File: src/rtl/rx_frame_aggregator.sv
// Round-robin frame aggregator: pulls whole frames from N per-port RX FIFO pairs, strips the
// trailer, polices length/error flags and writes data plus a tagged pointer to shared FIFOs.
module rx_frame_aggregator #(
  parameter int unsigned NPORT     = 4,
  parameter int unsigned DW        = 8,
  parameter int unsigned LENW      = 13,
  parameter int unsigned OLENW     = 11,
  parameter int unsigned CNTW      = 14,
  parameter int unsigned BP_THRESH = 14866,
  parameter int unsigned STRIP     = 4,
  parameter int unsigned MIN_LEN   = 64,
  parameter int unsigned MAX_LEN   = 1518
) (
  input  logic                   clk,
  input  logic                   rstn,
  input  logic [NPORT-1:0]       port_en,
  input  logic [NPORT-1:0]       rx_ptr_empty,
  output logic [NPORT-1:0]       rx_ptr_rd,
  input  logic [16*NPORT-1:0]    rx_ptr_dout,
  output logic [NPORT-1:0]       rx_data_rd,
  input  logic [DW*NPORT-1:0]    rx_data_dout,
  input  logic [CNTW-1:0]        agg_data_cnt,
  output logic                   agg_data_wr,
  output logic [DW-1:0]          agg_data_din,
  input  logic                   agg_ptr_full,
  output logic                   agg_ptr_wr,
  output logic [NPORT+OLENW:0]   agg_ptr_din,
  output logic [15:0]            drop_cnt,
  output logic [31:0]            frame_cnt,
  output logic                   busy
);

  localparam int unsigned PW = (NPORT > 1) ? $clog2(NPORT) : 1;
  localparam logic [CNTW-1:0] BpThr    = CNTW'(BP_THRESH);
  localparam logic [LENW-1:0] MinLen   = LENW'(MIN_LEN);
  localparam logic [LENW-1:0] MaxLen   = LENW'(MAX_LEN);
  localparam logic [LENW-1:0] StripLen = LENW'(STRIP);

  typedef enum logic [2:0] {StIdle, StPtrRd, StPtrLat, StData, StDrain, StDone} state_e;

  state_e                 state_q;
  logic [PW-1:0]          rr_q, sel_q;
  logic [LENW-1:0]        len_q, rd_cnt_q;
  logic                   err_q, keep_q, rd_d1_q, drain_q;
  logic [NPORT-1:0]       rx_ptr_rd_q, rx_data_rd_q;
  logic                   agg_data_wr_q, agg_ptr_wr_q, busy_q;
  logic [DW-1:0]          agg_data_din_q;
  logic [NPORT+OLENW:0]   agg_ptr_din_q;
  logic [15:0]            drop_cnt_q;
  logic [31:0]            frame_cnt_q;

  logic                   bp, hit;
  logic [PW-1:0]          grant_idx, rr_d;
  int unsigned            arb_j;
  logic [15:0]            ptr_word;
  logic [DW-1:0]          data_byte;
  logic [LENW-1:0]        ptr_len, done_len;
  logic                   ptr_err, done_go, done_err;
  logic [NPORT-1:0]       sel_onehot, grant_onehot;
  logic [OLENW-1:0]       stripped;
  logic [LENW:0]          keep_sum;
  logic                   unused_ptr_bits;

  assign bp = (agg_data_cnt > BpThr) | agg_ptr_full;

  // First enabled, non-empty port at or after the round-robin pointer.
  always_comb begin
    hit       = 1'b0;
    grant_idx = '0;
    arb_j     = 0;
    for (int unsigned i = 0; i < NPORT; i++) begin
      arb_j = 32'(rr_q) + i;
      if (arb_j >= NPORT) arb_j = arb_j - NPORT;
      if (!hit && port_en[arb_j[PW-1:0]] && !rx_ptr_empty[arb_j[PW-1:0]]) begin
        hit       = 1'b1;
        grant_idx = arb_j[PW-1:0];
      end
    end
  end

  assign rr_d         = (grant_idx == PW'(NPORT - 1)) ? '0 : grant_idx + 1'b1;
  assign grant_onehot = NPORT'(1) << grant_idx;
  assign sel_onehot   = NPORT'(1) << sel_q;

  always_comb begin
    ptr_word  = '0;
    data_byte = '0;
    for (int unsigned k = 0; k < NPORT; k++) begin
      if (sel_q == PW'(k)) begin
        ptr_word  = rx_ptr_dout[16*k +: 16];
        data_byte = rx_data_dout[DW*k +: DW];
      end
    end
  end

  assign ptr_len         = ptr_word[LENW-1:0];
  assign ptr_err         = ptr_word[15] | ptr_word[14] | (ptr_len < MinLen) | (ptr_len > MaxLen);
  assign unused_ptr_bits = ^ptr_word;

  // Zero-length frames skip DATA and finish straight from PTR_LAT.
  assign done_go  = ((state_q == StPtrLat) && (ptr_len == '0)) || ((state_q == StDrain) && drain_q);
  assign done_err = (state_q == StPtrLat) ? ptr_err : err_q;
  assign done_len = (state_q == StPtrLat) ? ptr_len : len_q;
  assign stripped = OLENW'(done_len - StripLen);
  assign keep_sum = {1'b0, rd_cnt_q} + {1'b0, StripLen};

  always_ff @(posedge clk) begin
    if (!rstn) begin
      state_q        <= StIdle;
      rr_q           <= '0;
      sel_q          <= '0;
      len_q          <= '0;
      rd_cnt_q       <= '0;
      err_q          <= 1'b0;
      keep_q         <= 1'b0;
      rd_d1_q        <= 1'b0;
      drain_q        <= 1'b0;
      rx_ptr_rd_q    <= '0;
      rx_data_rd_q   <= '0;
      agg_data_wr_q  <= 1'b0;
      agg_data_din_q <= '0;
      agg_ptr_wr_q   <= 1'b0;
      agg_ptr_din_q  <= '0;
      drop_cnt_q     <= '0;
      frame_cnt_q    <= '0;
      busy_q         <= 1'b0;
    end else begin
      rx_ptr_rd_q   <= '0;
      agg_ptr_wr_q  <= 1'b0;
      // Two-stage write pipeline: source dout lands one cycle after the strobe.
      rd_d1_q       <= (|rx_data_rd_q) & keep_q;
      agg_data_wr_q <= rd_d1_q;
      if (rd_d1_q) agg_data_din_q <= data_byte;

      if (done_go) begin
        if (!done_err) begin
          agg_ptr_wr_q  <= 1'b1;
          agg_ptr_din_q <= {1'b0, sel_onehot, stripped};
          frame_cnt_q   <= frame_cnt_q + 32'd1;
        end else if (drop_cnt_q != 16'hFFFF) begin
          drop_cnt_q <= drop_cnt_q + 16'd1;
        end
      end

      case (state_q)
        StIdle: begin
          if (!bp && hit) begin
            sel_q       <= grant_idx;
            rr_q        <= rr_d;
            rx_ptr_rd_q <= grant_onehot;
            busy_q      <= 1'b1;
            state_q     <= StPtrRd;
          end
        end
        StPtrRd: state_q <= StPtrLat;
        StPtrLat: begin
          len_q <= ptr_len;
          err_q <= ptr_err;
          if (ptr_len == '0) begin
            state_q <= StDone;
          end else begin
            rx_data_rd_q <= sel_onehot;
            rd_cnt_q     <= LENW'(1);
            keep_q       <= !ptr_err && (StripLen < ptr_len);
            state_q      <= StData;
          end
        end
        StData: begin
          if (rd_cnt_q == len_q) begin
            rx_data_rd_q <= '0;
            keep_q       <= 1'b0;
            drain_q      <= 1'b0;
            state_q      <= StDrain;
          end else begin
            keep_q   <= !err_q && (keep_sum < {1'b0, len_q});
            rd_cnt_q <= rd_cnt_q + 1'b1;
          end
        end
        StDrain: begin
          if (drain_q) state_q <= StDone;
          else drain_q <= 1'b1;
        end
        StDone: begin
          busy_q  <= 1'b0;
          state_q <= StIdle;
        end
        default: state_q <= StIdle;
      endcase
    end
  end

  assign rx_ptr_rd    = rx_ptr_rd_q;
  assign rx_data_rd   = rx_data_rd_q;
  assign agg_data_wr  = agg_data_wr_q;
  assign agg_data_din = agg_data_din_q;
  assign agg_ptr_wr   = agg_ptr_wr_q;
  assign agg_ptr_din  = agg_ptr_din_q;
  assign drop_cnt     = drop_cnt_q;
  assign frame_cnt    = frame_cnt_q;
  assign busy         = busy_q;

endmodule
File: config.mk
export PLATFORM = asap7
export DESIGN_NAME = rx_frame_aggregator
export DESIGN_NICKNAME = d
export VERILOG_FILES = /design/src/rtl/rx_frame_aggregator.sv
export SDC_FILE = /design/constraint.sdc
export NUM_CORES = 1
export LEC_CHECK = 0
export CAP_MARGIN = 20
export CORE_MARGIN = 2.5
export CORE_UTILIZATION = 64
export CORNER = BC
export CTS_CLUSTER_DIAMETER = 30
export DETAILED_ROUTE_END_ITERATION = 8
export DONT_BUFFER_PORTS = 1
export GPL_ROUTABILITY_DRIVEN = 0
export GPL_TIMING_DRIVEN = 0
export PLACE_DENSITY = 0.81
export SETUP_SLACK_MARGIN = 40.0
export SYNTH_ARGS = -nofsm -noshare
export SYNTH_HDL_FRONTEND = slang
export SYNTH_SLANG_ARGS = --single-unit
export TNS_END_PERCENT = 20
File: constraint.sdc
# times in ps, capacitances in fF
create_clock -name clk -period 320 [get_ports clk]
set_clock_uncertainty 5 [all_clocks]
set_input_delay 32 -clock clk [delete_from_list [all_inputs] [get_ports clk]]
set_output_delay 32 -clock clk [all_outputs]
set_load 0.5 [all_outputs]
Word-level counts from Yosys, hierarchy flattened
Cells that the tools add are included.
Word-level totals
  bits in registers: 119
  latch bits: 0
  memories kept: 0
  bits in writable memories: 0
  logic and storage cells: 167
  input bits: 121
  memory bits (read-only): 0
  output and inout bits: 83
Operators by class
  shift-type cells: 2
  bitwise operators: 6
  divide/modulo/power cells: 0
  add/sub/neg operators: 13
  multiply operators: 0
  multiplexer cells: 58
  order comparisons: 13
  equality and inequality tests: 16
  reduce and logical (&&, ||, !) cells: 41
Operators by type and width (number)
  two-way mux 16 bit: 4
  two-way mux 13 bit: 3
  adder 32 x 1 -> 32 bit (second input constant): 1
  two-way mux 8 bit: 4
  case mux 13 bit (2 select lines): 1
  two-way mux 1 bit: 18
  two-way mux 2 bit: 9
  adder 16 x 1 -> 16 bit (second input constant): 1
  binary-select mux 1 bit (select 2 bit): 8
  inequality test 16 bit (second input constant): 1
  case mux 3 bit (5 select lines): 1
  AND reduction 3 bit: 5
  adder 13 x 3 -> 14 bit (second input constant): 1
  greater-than comparator 14 bit (second input constant): 1
  < comparator 14 x 13 -> 1 bit: 1
  adder 13 x 1 -> 13 bit (second input constant): 1
  == test 13 bit: 1
  greater-than comparator 13 x 11 -> 1 bit (second input constant): 1
  logical NOT 13 bit: 1
  < comparator 13 x 7 -> 1 bit (second input constant): 1
  < comparator 3 x 13 -> 1 bit (first input constant): 1
  logical AND 1 bit: 12
  < comparator 2 x 3 -> 1 bit (second input constant): 4
  two-way mux 3 bit: 4
  other kinds (27): 64

Longest topological paths before layout
Gate-level depths: netlist of run 1.
  word-level depth: 22
  gate-level depth with buffers: 12
  gate-level depth less buffers: 8

Least setup slack after synthesis of run 1
OpenSTA, ideal clock, no wires.
  kind: register to register
  start point: register frame_cnt_q[3] (netlist: frame_cnt[3])
  end point: register frame_cnt_q[29] (netlist: frame_cnt[29])
  stages on the path, launching flop included: 10
  data required time: 304.9 ps
  setup time: 10.1 ps
  path slack: 11.0 ps
  data arrival time: 293.9 ps
  path through: DFFHQNx1 > OR5x2 > OR4x2 > OR3x2 > OR3x1 > BUFx6f > OR3x1 > OR2x2 > OR4x1 > OA211x2
Between the ends
  word-level cells in the longest chain between the ends: 1
Ends and longest elaborated chain
  start: declaration: RTL line 50  | logic [31:0] frame_cnt_q;
  start signal: assignment: RTL line 139  | frame_cnt_q <= frame_cnt_q + 32'd1;
  adder 32 x 1 -> 32 bit: RTL line 139
Every way passes these cells.
A chain may end at the register's enable or synchronous reset.

Final worst setup path of run 1
  start point: register sel_q[1]
  end point: register frame_cnt_q[10] (netlist: frame_cnt[10])
Between the ends
  word-level cells in the longest chain between the ends: 11
Ends and longest elaborated chain
  start: declaration: RTL line 42  | logic [PW-1:0] rr_q, sel_q;
  start signal: assignment: RTL line 148  | sel_q <= grant_idx;
  logical NOT 2 bit: RTL line 89  | if (sel_q == PW'(k)) begin
  two-way mux 16 bit (3 in series): RTL line 89
  two-way mux 16 bit *: RTL line 89
  < comparator 13 x 7 -> 1 bit / bitwise OR 1 bit (equally long branches): RTL line 97  | assign ptr_err = ptr_word[15] | ptr_word[14] | (ptr_len < MinLen) | (ptr_len > MaxLen);
  bitwise OR 1 bit (2 in series): RTL line 97
  two-way mux 1 bit
  NOT 1 bit (no line)
  AND reduction 2 bit (no line) *
Every way passes the cells marked *; elsewhere a longest branch is shown, timed or not.

==> results of run 1 <==
power groups by stage:
stage          Combinational [mW]  Sequential (mW)  Clock (mW)
6_report                    0.897            0.686       0.774
5_1_grt                     0.929            0.688       0.796
4_1_cts                     0.889            0.685       0.773
3_5_place_dp                0.852            0.701           0
3_3_place_gp                0.845            0.701           0
2_1_floorplan               0.774            0.693           0
logic make-up after synthesis:
| logic type | Yosys count | share of synthesized area (%) |
|---|---|---|
| flip-flops | 119 | 29.9 |
| buffers and inverters | 188 | 8.85 |
| XOR/XNOR | 21 | 2.90 |
| AND/OR/NAND/NOR | 365 | 29.2 |
| AO/OA/AOI/OAI | 255 | 29.1 |
| other | 1 | 0.0377 |
layer usage:
layer	up-vias	global-route usage [%]	wire, µm
M1	3458	-	-
M5	0	3.99	209
M7	-	0	0
M2	4858	20.1	945
M4	168	5.23	428
M6	0	0	0
M3	677	20.5	1440
sequential cells by signal, summed over array words and instances, names as in the netlist, 3 cells and up:
signal        flops
agg_data_din      8
agg_ptr_din      15
drop_cnt         16
frame_cnt        32
len_q            13
rd_cnt_q         13
rx_data_rd        4
rx_ptr_rd         4
state_q           3
layout make-up:
cell class	instances	area [µm²]	share of cell area, %
multi-input cells	641	71.4	54.3
flip-flops and latches	119	34.7	26.4
plain buffers	58	5.76	4.38
inverters	130	5.74	4.37
clock buffers	22	5.35	4.07
repair buffers	52	4.37	3.33
well taps	98	2.86	2.17
clock inverters	9	1.24	0.943
tie cells	1	0.0437	0.0333
cell usage after synthesis, types with 3 or more instances:
library cell  count  area share [%]
AOI21x1          23             2.3
AO22x1            5            0.57
OR2x4             4            0.40
AO32x1            5            0.50
XOR2x2           13             1.8
DFFHQNx1        119              30
AOI211x1         17             2.6
OR2x2            24             1.8
AND4x1           14             1.2
OA222x2           9             1.4
OR4x1            15             1.3
NAND2x1          53             4.0
AO31x2            5             1.0
NAND3x1           6            0.83
BUFx3            10            0.75
OR3x4             3            0.34
XNOR2x2           8             1.1
AO21x1           57             4.3
OR5x1            10             1.0
INVx1           128             4.8
AO221x1           3            0.38
AND5x1            4            0.40
OA211x2          42             4.2
BUFx2            45             2.8
OR3x1            47             3.5
OAI22x1           5            0.63
AOI22x1           6            0.75
NOR2x1           53             4.0
OA31x2            4            0.75
OA21x2           22             1.9
AO211x2          21             4.2
OA22x2            3            0.38
AND2x2           66             5.0
AND3x1           59             4.5
OAI21x1          22             2.2
stage by stage:
| stage | worst slack (ps) | total power, mW | cell area, µm² | utilization, % | cells |
|---|---|---|---|---|---|
| final | 4.52 | 2.36 | 131 | 74.2 | 1130 |
| after global routing | -1.72 | 2.41 | 131 | 74.2 | 1130 |
| after CTS | 8.09 | 2.35 | 131 | 73.8 | 1125 |
| after detailed placement | -5.09 | 1.55 | 120 | 67.8 | 1047 |
| after global placement | -3.53 | 1.55 | 120 | 67.8 | 1047 |
| after floorplan | 14.2 | 1.47 | 117 | - | 949 |
placed cells by master (no fill, tap or decap), types with 18 or more instances in the layout:
| master | synthesis | layout |
|---|---|---|
| BUFx2 | 45 | 69 |
| OA21x2 | 22 | 22 |
| INVx1 | 128 | 128 |
| AND2x2 | 66 | 62 |
| AO21x1 | 57 | 57 |
| NOR2x1 | 53 | 53 |
| NAND2x1 | 53 | 53 |
| AND3x1 | 59 | 59 |
| OAI21x1 | 22 | 22 |
| OR3x1 | 47 | 47 |
| AOI21x1 | 23 | 23 |
| DFFHQNx1 | 119 | 117 |
| BUFx6f | 1 | 18 |
| OR2x2 | 24 | 24 |
| OA211x2 | 42 | 42 |
| AO211x2 | 21 | 21 |
critical path, stage by stage (launching register included):
cell      delay (ps)
DFFHQNx2          54
INVx3             15
BUFx3             16
AOI211x1          22
OA222x2           30
AND4x1            13
BUFx3             17
OR5x1             43
AO31x2            24
BUFx6f            18
BUFx12f           15
OAI21x1           10
AND3x1            18
timing repair:
item	CTS	global route
pin swaps	12	14
setup buffers	12	1
hold buffers	32	0
endpoints found under the setup margin	75	81
endpoints found under the hold margin	23	0
cloned	3	4
gates resized for setup	17	14
how the worst max path moves through the flow:
stage | to | slack [ps] | cells past startpoint
2_1_floorplan | frame_cnt[29] | 14 | 9
3_3_place_gp | drop_cnt[11] | -4 | 11
3_5_place_dp | drop_cnt[11] | -5 | 11
4_1_cts | frame_cnt[10] | 8 | 11
5_1_grt | agg_ptr_din[7] | -2 | 10
6_report | frame_cnt[10] | 5 | 12
==> flow_metrics.env, run 1 <==
export IMPL_power_internal_mw=1.58
export IMPL_cts_tree="built"
export IMPL_vias=9161
export IMPL_grt_pass1_wl_um=4460
export IMPL_path_max_fanout=6
export IMPL_p_switching_mw=0.776
export IMPL_htree_levels=4
export IMPL_power_frac_comb_pct=38.1
export IMPL_cts_made_buffers=17
export IMPL_drt_iter0_drc=210
export IMPL_clockPowerShare_pct=32.8
export IMPL_max_freq_ghz=3.17
export IMPL_portBuffers=0
export IMPL_crit_arrival_ps=364
export IMPL_syn_area_per_cell_um2=0.122
export IMPL_p_sw_share_pct=32.9
export IMPL_io_pins=204
export IMPL_synth_area_um2=116
export IMPL_worst_setup_path_startpoint="sel_q[1]"
export IMPL_holdPathEnd="frame_cnt[25]"
export IMPL_rsz0062_at_grt="yes"
export IMPL_reg2reg_setup_slack_ps=5
export IMPL_die_area_um2=341
export IMPL_final_setup_tns_ps=0
export IMPL_grt_max_degree=17
export IMPL_rows=49
export IMPL_whs_path_depth=3
export IMPL_clock_latency_ps=63
export IMPL_vdd_drop_max_v=0.00572
export IMPL_endpoint_kind="flip-flop"
export IMPL_hold_path_class="in -> reg"
export IMPL_cp_required_ps=369
export IMPL_cts_root_buf="BUFx4"
export IMPL_drive_gt1_share_pct=36.7
export IMPL_hold_viol=0
export IMPL_rr_worst_depth=12
export IMPL_p_leak_nw=90.2
export IMPL_dieHeight_um=18.5
export IMPL_yosysWarnings=1
export IMPL_worstMarginPinSlew_ps=76.9
export IMPL_synth_seq_area_share_pct=29.9
export IMPL_hold_start="rstn"
export IMPL_vias_per_cell=8.11
export IMPL_cap_viol_max_count=0
export IMPL_synth_cell_types=49
export IMPL_start_util_pct=65.5
export IMPL_setup_worst_path_start_class="flip-flop"
export IMPL_drc=0
export IMPL_cts_num_sinks=119
export IMPL_ant_nets=0
export IMPL_period_share_pct=98.6
export IMPL_r2r_end="frame_cnt[10]"
export IMPL_dp_hpwl_um=2350
export IMPL_period_needed_ps=315
export IMPL_report_final_slew_viol_count=0
export IMPL_track_usage_pct=10.2
export IMPL_grt_pass1_vias=8342
export IMPL_status="completed"
export IMPL_clkTransAtPathRegs_ps=12
export IMPL_async_flop_share_pct=0
export IMPL_antenna_cells=0
export IMPL_yosys_most_used_dff="DFFHQNx1"
export IMPL_ys_seq_elements=119
export IMPL_drtPass1Iterations=4
export IMPL_power_density_nw_per_um2=17900
export IMPL_totalWireLength_um=3020
export IMPL_nFillCells=872
export IMPL_area_growth_pct=13.4
export IMPL_core_area_um2=177
export IMPL_netlist_instances=949
export IMPL_clockBufferDepth=2
export IMPL_die_w_um=18.5
export IMPL_nNetsFinal=1141
export IMPL_max_slew_margin_pct=76.0
export IMPL_setup_violations=0
export IMPL_worstSetupPathType="reg -> reg"
export IMPL_wl_per_cell_um=2.67
export IMPL_synth_fp_nets=1070
export IMPL_r2r_start="sel_q[1]"
export IMPL_grt_overflow=0
export IMPL_seq_power_share_pct=29.1
export IMPL_holdWs_ps=1.64
No activity file was read; power rests on OpenSTA's default activity.
==> run 2, diff against run 1 <==
ABC_AREA = 1   (was default)
CTS_CLUSTER_SIZE = 12   (was default)
==> flow_metrics.env, run 2 <==
export IMPL_mostFrequentLayoutCells="INVx1 (181), NAND2x1 (146), NOR2x1 (122), DFFHQNx1 (118), AOI21x1 (103)"
export IMPL_netlist_instances=1151
export IMPL_yosys_top_cells_area="DFFHQNx1 (26%), NAND2x1 (9.9%), AOI21x1 (8.9%), NOR2x1 (7.9%), XOR2x2 (7.1%)"
export IMPL_period_share_pct=94.0
export IMPL_post_synth_top_area_cell="DFFHQNx1"
export IMPL_cts_num_sinks=119
export IMPL_period_needed_ps=301
export IMPL_clkTransAtPathRegs_ps=11
export IMPL_yosys_cell_count_top_type="INVx1"
export IMPL_synth_fp_nets=1272
export IMPL_yosysWarnings=1
export IMPL_setup_violations=0
export IMPL_wl_m2_um=1070
export IMPL_power_density_nw_per_um2=20600
export IMPL_pre_cts_ws_ps=12.8
export IMPL_worstMarginPinSlew_ps=58.2
export IMPL_rows=53
export IMPL_grt_max_degree=17
export IMPL_total_power_mw=3.16
export IMPL_hold_viol=0
export IMPL_start_util_pct=65.5
export IMPL_drive_gt1_share_pct=28.9
export IMPL_p_leak_nw=106
export IMPL_dp_hpwl_um=2400
export IMPL_clockBufferDepth=2
export IMPL_grt_pass1_wl_um=4660
export IMPL_max_slew_margin_pct=81.8
export IMPL_async_flop_share_pct=0
export IMPL_drtPass1Iterations=4
export IMPL_track_usage_pct=9.45
export IMPL_hold_path_class="in -> reg"
export IMPL_clock_latency_ps=64
export IMPL_final_setup_tns_ps=0
export IMPL_synth_top_area_share_pct=25.6
export IMPL_syn_area_per_cell_um2=0.118
export IMPL_setup_worst_path_start_class="flip-flop"
export IMPL_totalWireLength_um=3120
export IMPL_max_freq_ghz=3.32
export IMPL_portBuffers=0
export IMPL_ant_nets=0
export IMPL_route_m3_wl_um=1500
export IMPL_synth_common_cells="INVx1 (182), NAND2x1 (154), NOR2x1 (122), DFFHQNx1 (119), AOI21x1 (103)"
export IMPL_die_area_um2=382
export IMPL_vdd_drop_max_v=0.00689
export IMPL_drt_iter0_drc=146
export IMPL_final_area_um2=153
export IMPL_worstSetupPathType="reg -> reg"
export IMPL_endpoint_kind="flip-flop"
export IMPL_cts_tree="built"
export IMPL_io_pins=204
export IMPL_vias=9743
export IMPL_htree_levels=4
export IMPL_largest_reg_flops=32
export IMPL_cts_made_buffers=17
export IMPL_synth_cell_types=40
export IMPL_grt_overflow=0
export IMPL_ys_seq_elements=119
export IMPL_synth_seq_area_share_pct=25.6
export IMPL_cts_root_buf="BUFx4"
export IMPL_yosys_most_used_dff="DFFHQNx1"
export IMPL_cap_viol_max_count=0
export IMPL_die_w_um=19.6
export IMPL_vias_per_cell=7.13
export IMPL_crit_arrival_ps=343
export IMPL_status="completed"
export IMPL_antenna_cells=0
export IMPL_core_area_um2=207
export IMPL_drc=0
export IMPL_dpl_cell_area_um2=139
export IMPL_rsz0062_at_grt="yes"
export IMPL_report_final_slew_viol_count=0
export IMPL_setup_ws_ps=19.2
export IMPL_dieHeight_um=19.6
export IMPL_wl_per_cell_um=2.28
export IMPL_path_max_fanout=8
export IMPL_area_growth_pct=12.8
export IMPL_synth_area_um2=136
export IMPL_cp_required_ps=362
export IMPL_grt_pass1_vias=9219
export IMPL_nNetsFinal=1369
export IMPL_layout_commonest_cell="INVx1"
export IMPL_route_m4_wl_um=307
[run 2: cell types whose count changed in the layout (fill, tap and decap cells not counted), sizes merged, moves of 40 or more]
cell and delta:
INV +57, AOI21 +80, XOR2 +47, NAND2 +130
OA211 -40, NAND3 +40, NOR2 +73, OR3 -49
[run 2: stage by stage]
stage	cells	hold WS, ps	utilization [%]
after floorplan	1151	36.2	-
after global placement	1257	39.3	67.0
after detailed placement	1257	40.5	67.0
after CTS	1353	0.440	73.1
after global routing	1366	0.456	73.9
final	1366	1.04	73.9
[run 2: logic make-up (layout without fill, tap and decap cells)]
logic type	after synthesis	after routing	synth area share [%]
and+or+nand+nor	449	449	33.6
AOI/OAI and AO/OA	266	266	21.6
buffers and inverters	241	350	10.3
DFF	119	119	25.6
xor gates and xnor gates	74	74	8.75
adders and majority gates	1	1	0.0968
other	1	1	0.0323
[run 2: worst paths after layout]
path / from / slack, ps / depth (start not counted) / to
setup reg to reg: sel_q[0] / 19 / 16 / frame_cnt[9]
hold / removal: agg_ptr_full / 1 / 5 / state_q[2]
hold reg to reg: drop_cnt[2] / 41 / 2 / drop_cnt[2]
setup / recovery: sel_q[0] / 19 / 16 / frame_cnt[9]
[run 2: critical path, cell delays in order, from the launching register on]
cell and delay, ps:
DFFHQNx2 50, BUFx12f 21, INVx8 10, BUFx12f 16, OAI21x1 12, INVx2 8
OAI21x1 12, NAND2x1 12, NOR2x1 12, AO21x1 21, AOI21x1 17, NAND2x1 10
AOI21x1 16, BUFx3 21, BUFx12f 15, NAND2x1 8, AOI21x1 9
[run 2: where the power goes]
group | total (mW) | switching, mW | internal (mW)
clock network | 0.774 | 0.259 | 0.516
logic | 1.69 | 0.972 | 0.713
registers | 0.698 | 0.0446 | 0.653
[run 2: cell type report]
type / count / area, µm²
plain buffers: 51 / 5.90
clock buffers: 26 / 5.73
clock inverters: 5 / 0.671
fillers: 1041 / 54.2
inverters: 190 / 8.59
multi-input cells: 790 / 87.4
flip-flops and latches: 119 / 34.7
well taps: 106 / 3.09
tie cells: 1 / 0.0437
repair buffers: 78 / 6.82
[run 2: what timing repair did]
| action | CTS | global route |
|---|---|---|
| cloned | 4 | 0 |
| setup buffers | 17 | 11 |
| hold buffers | 44 | 2 |
| pin swaps | 12 | 18 |
| gates resized for setup | 21 | 9 |
| hold endpoints to repair | 14 | 1 |
| setup endpoints to repair | 80 | 85 |
[run 2: metal layers]
| layer | part of all wire, % | track usage [%] | vias to the layer above |
|---|---|---|---|
| M7 | 0 | 0 | - |
| M1 | - | - | 3842 |
| M2 | 34 | 18.4 | 5169 |
| M4 | 9.8 | 3.82 | 177 |
| M6 | 0.032 | 0 | 0 |
| M3 | 48 | 19.4 | 553 |
| M5 | 7.7 | 4.34 | 2 |
==> run 3, diff against run 2 <==
PLACE_DENSITY = 0.94   (was 0.81)
clock period = 300 ps   (was 320 ps; I/O delays follow)
==> flow_metrics.env, run 3 (same netlist as run 2, synthesis figures left out) <==
export IMPL_cp_required_ps=345
export IMPL_critPathCapture="frame_cnt[12]"
export IMPL_reg2reg_setup_slack_ps=-8
export IMPL_hold_path_class="in -> reg"
export IMPL_io_pins=204
export IMPL_power_density_nw_per_um2=21900
export IMPL_hold_viol=0
export IMPL_grt_pass1_wl_um=5070
export IMPL_drtPass1Iterations=4
export IMPL_die_area_um2=382
export IMPL_clock_latency_ps=63
export IMPL_grt_overflow=0
export IMPL_seqCellArea_um2=34.7
export IMPL_core_area_um2=207
export IMPL_ant_nets=0
export IMPL_grt_pass1_vias=9730
export IMPL_cap_viol_max_count=0
export IMPL_period_needed_ps=308
export IMPL_r2r_start="sel_q[1]"
export IMPL_die_w_um=19.6
export IMPL_nFillCells=789
export IMPL_final_area_um2=153
export IMPL_rsz0062_at_grt="yes"
export IMPL_clockBufferDepth=2
export IMPL_dpl_cell_area_um2=139
export IMPL_drc=0
export IMPL_antenna_cells=0
export IMPL_dp_hpwl_um=2470
export IMPL_r2r_end="frame_cnt[12]"
export IMPL_layout_commonest_cell="INVx1"
export IMPL_cts_num_sinks=119
export IMPL_portBuffers=0
export IMPL_totalWireLength_um=3380
export IMPL_drive_gt1_share_pct=29.6
export IMPL_area_growth_pct=12.8
export IMPL_track_usage_pct=10.2
export IMPL_vias=10236
export IMPL_drt_iter0_drc=276
export IMPL_setup_worst_path_start_class="flip-flop"
export IMPL_multi_input_area_um2=87.7
export IMPL_vdd_drop_max_v=0.00813
export IMPL_endpoint_kind="flip-flop"
export IMPL_grt_max_degree=17
export IMPL_report_final_slew_viol_count=0
export IMPL_worstMarginPinSlew_ps=57.0
export IMPL_status="finished with violations"
export IMPL_path_max_fanout=8
export IMPL_largest_reg_flops=32
export IMPL_dieHeight_um=19.6
export IMPL_mostFrequentLayoutCells="INVx1 (178), NAND2x1 (146), NOR2x1 (121), DFFHQNx1 (117), AOI21x1 (103)"
export IMPL_p_leak_nw=106
export IMPL_rr_worst_depth=18
export IMPL_period_share_pct=103
export IMPL_worst_setup_path_startpoint="sel_q[1]"
export IMPL_setup_ws_ps=-7.67
export IMPL_clkTransAtPathRegs_ps=11
export IMPL_setup_violations=38
export IMPL_crit_arrival_ps=353
export IMPL_cts_tree="built"
export IMPL_htree_levels=4
export IMPL_vias_per_cell=7.47
export IMPL_violations="negative setup slack"
export IMPL_nNetsFinal=1373
export IMPL_cts_made_buffers=17
export IMPL_start_util_pct=65.5
export IMPL_worstSetupPathType="reg -> reg"
export IMPL_max_slew_margin_pct=82.2
export IMPL_holdWs_ps=3.05
export IMPL_wl_per_cell_um=2.47
export IMPL_rows=53
export IMPL_cts_root_buf="BUFx4"
export IMPL_pre_cts_ws_ps=-9.97
export IMPL_max_freq_ghz=3.25
-- run 3: where the power goes --
| group | internal, mW | switching [mW] | total, mW | leakage, nW |
|---|---|---|---|---|
| registers | 0.697 | 0.0476 | 0.745 | 19.7 |
| clock network | 0.462 | 0.258 | 0.720 | 4.90 |
| logic | 0.798 | 1.09 | 1.89 | 81.2 |
| total | 1.96 | 1.39 | 3.35 | 106 |
-- run 3: worst min-delay path by stage --
stage | from | endpoint | cells after the start | slack (ps)
after floorplan | keep_q | rd_d1_q | 2 | 36
after global placement | keep_q | rd_d1_q | 2 | 40
after global routing | rx_ptr_dout[32] | len_q[0] | 4 | 0.8
after detailed placement | keep_q | rd_d1_q | 2 | 40
after CTS | rx_ptr_dout[32] | len_q[0] | 4 | 0.2
final | rx_ptr_dout[32] | len_q[0] | 4 | 3
-- run 3: worst max-delay path, stage by stage (launching register included) --
cell      delay, ps
DFFHQNx1         39
BUFx6f           18
NOR2x2           15
BUFx6f           21
NAND2x1          11
NAND2x1          11
INVx1            11
NAND2x1           8
NAND2x1          11
NOR2x1           10
NAND2x1          16
OAI21x1          10
AOI21x1          17
NAND2x1          10
AOI21x1          14
BUFx6f           22
BUFx12f          19
NAND2x2           7
AOI21x1           9
-- run 3: per-stage QoR --
stage                     TNS, ps  total power, mW  cells  utilization (%)
after floorplan                 0             2.26   1151                -
after global placement      -91.3             2.39   1257             67.3
after detailed placement     -257             2.41   1257             67.3
after CTS                       0             3.25   1359             73.0
after global routing         -422             3.43   1370             73.8
final                        -166             3.35   1370             73.8
-- run 3: repair_timing --
action                                  in CTS  in global routing
cloned                                       5                  0
hold buffers                                46                  0
endpoints found under the setup margin      91                 93
resized for setup                           20                 18
setup buffers                               20                 11
hold endpoints to repair                    15                  0
pin swaps                                   15                 28
-- run 3: layer usage --
| layer | vias to the layer above | track usage (%) | routed length, µm |
|---|---|---|---|
| M3 | 780 | 21.5 | 1660 |
| M4 | 247 | 4.47 | 428 |
| M7 | - | 0 | 0 |
| M1 | 3849 | - | - |
| M6 | 0 | 0 | 0 |
| M5 | 0 | 5.12 | 323 |
| M2 | 5360 | 18.8 | 967 |
-- run 3: final cells by class --
cell class              instances  area share, %
tie cells                       1         0.0286
flip-flops and latches        119           22.7
multi-input cells             790           57.4
well taps                     106           2.02
plain buffers                  51           3.93
repair buffers                 82           4.74
inverters                     190           5.69
clock inverters                 5          0.238
clock buffers                  26           3.24
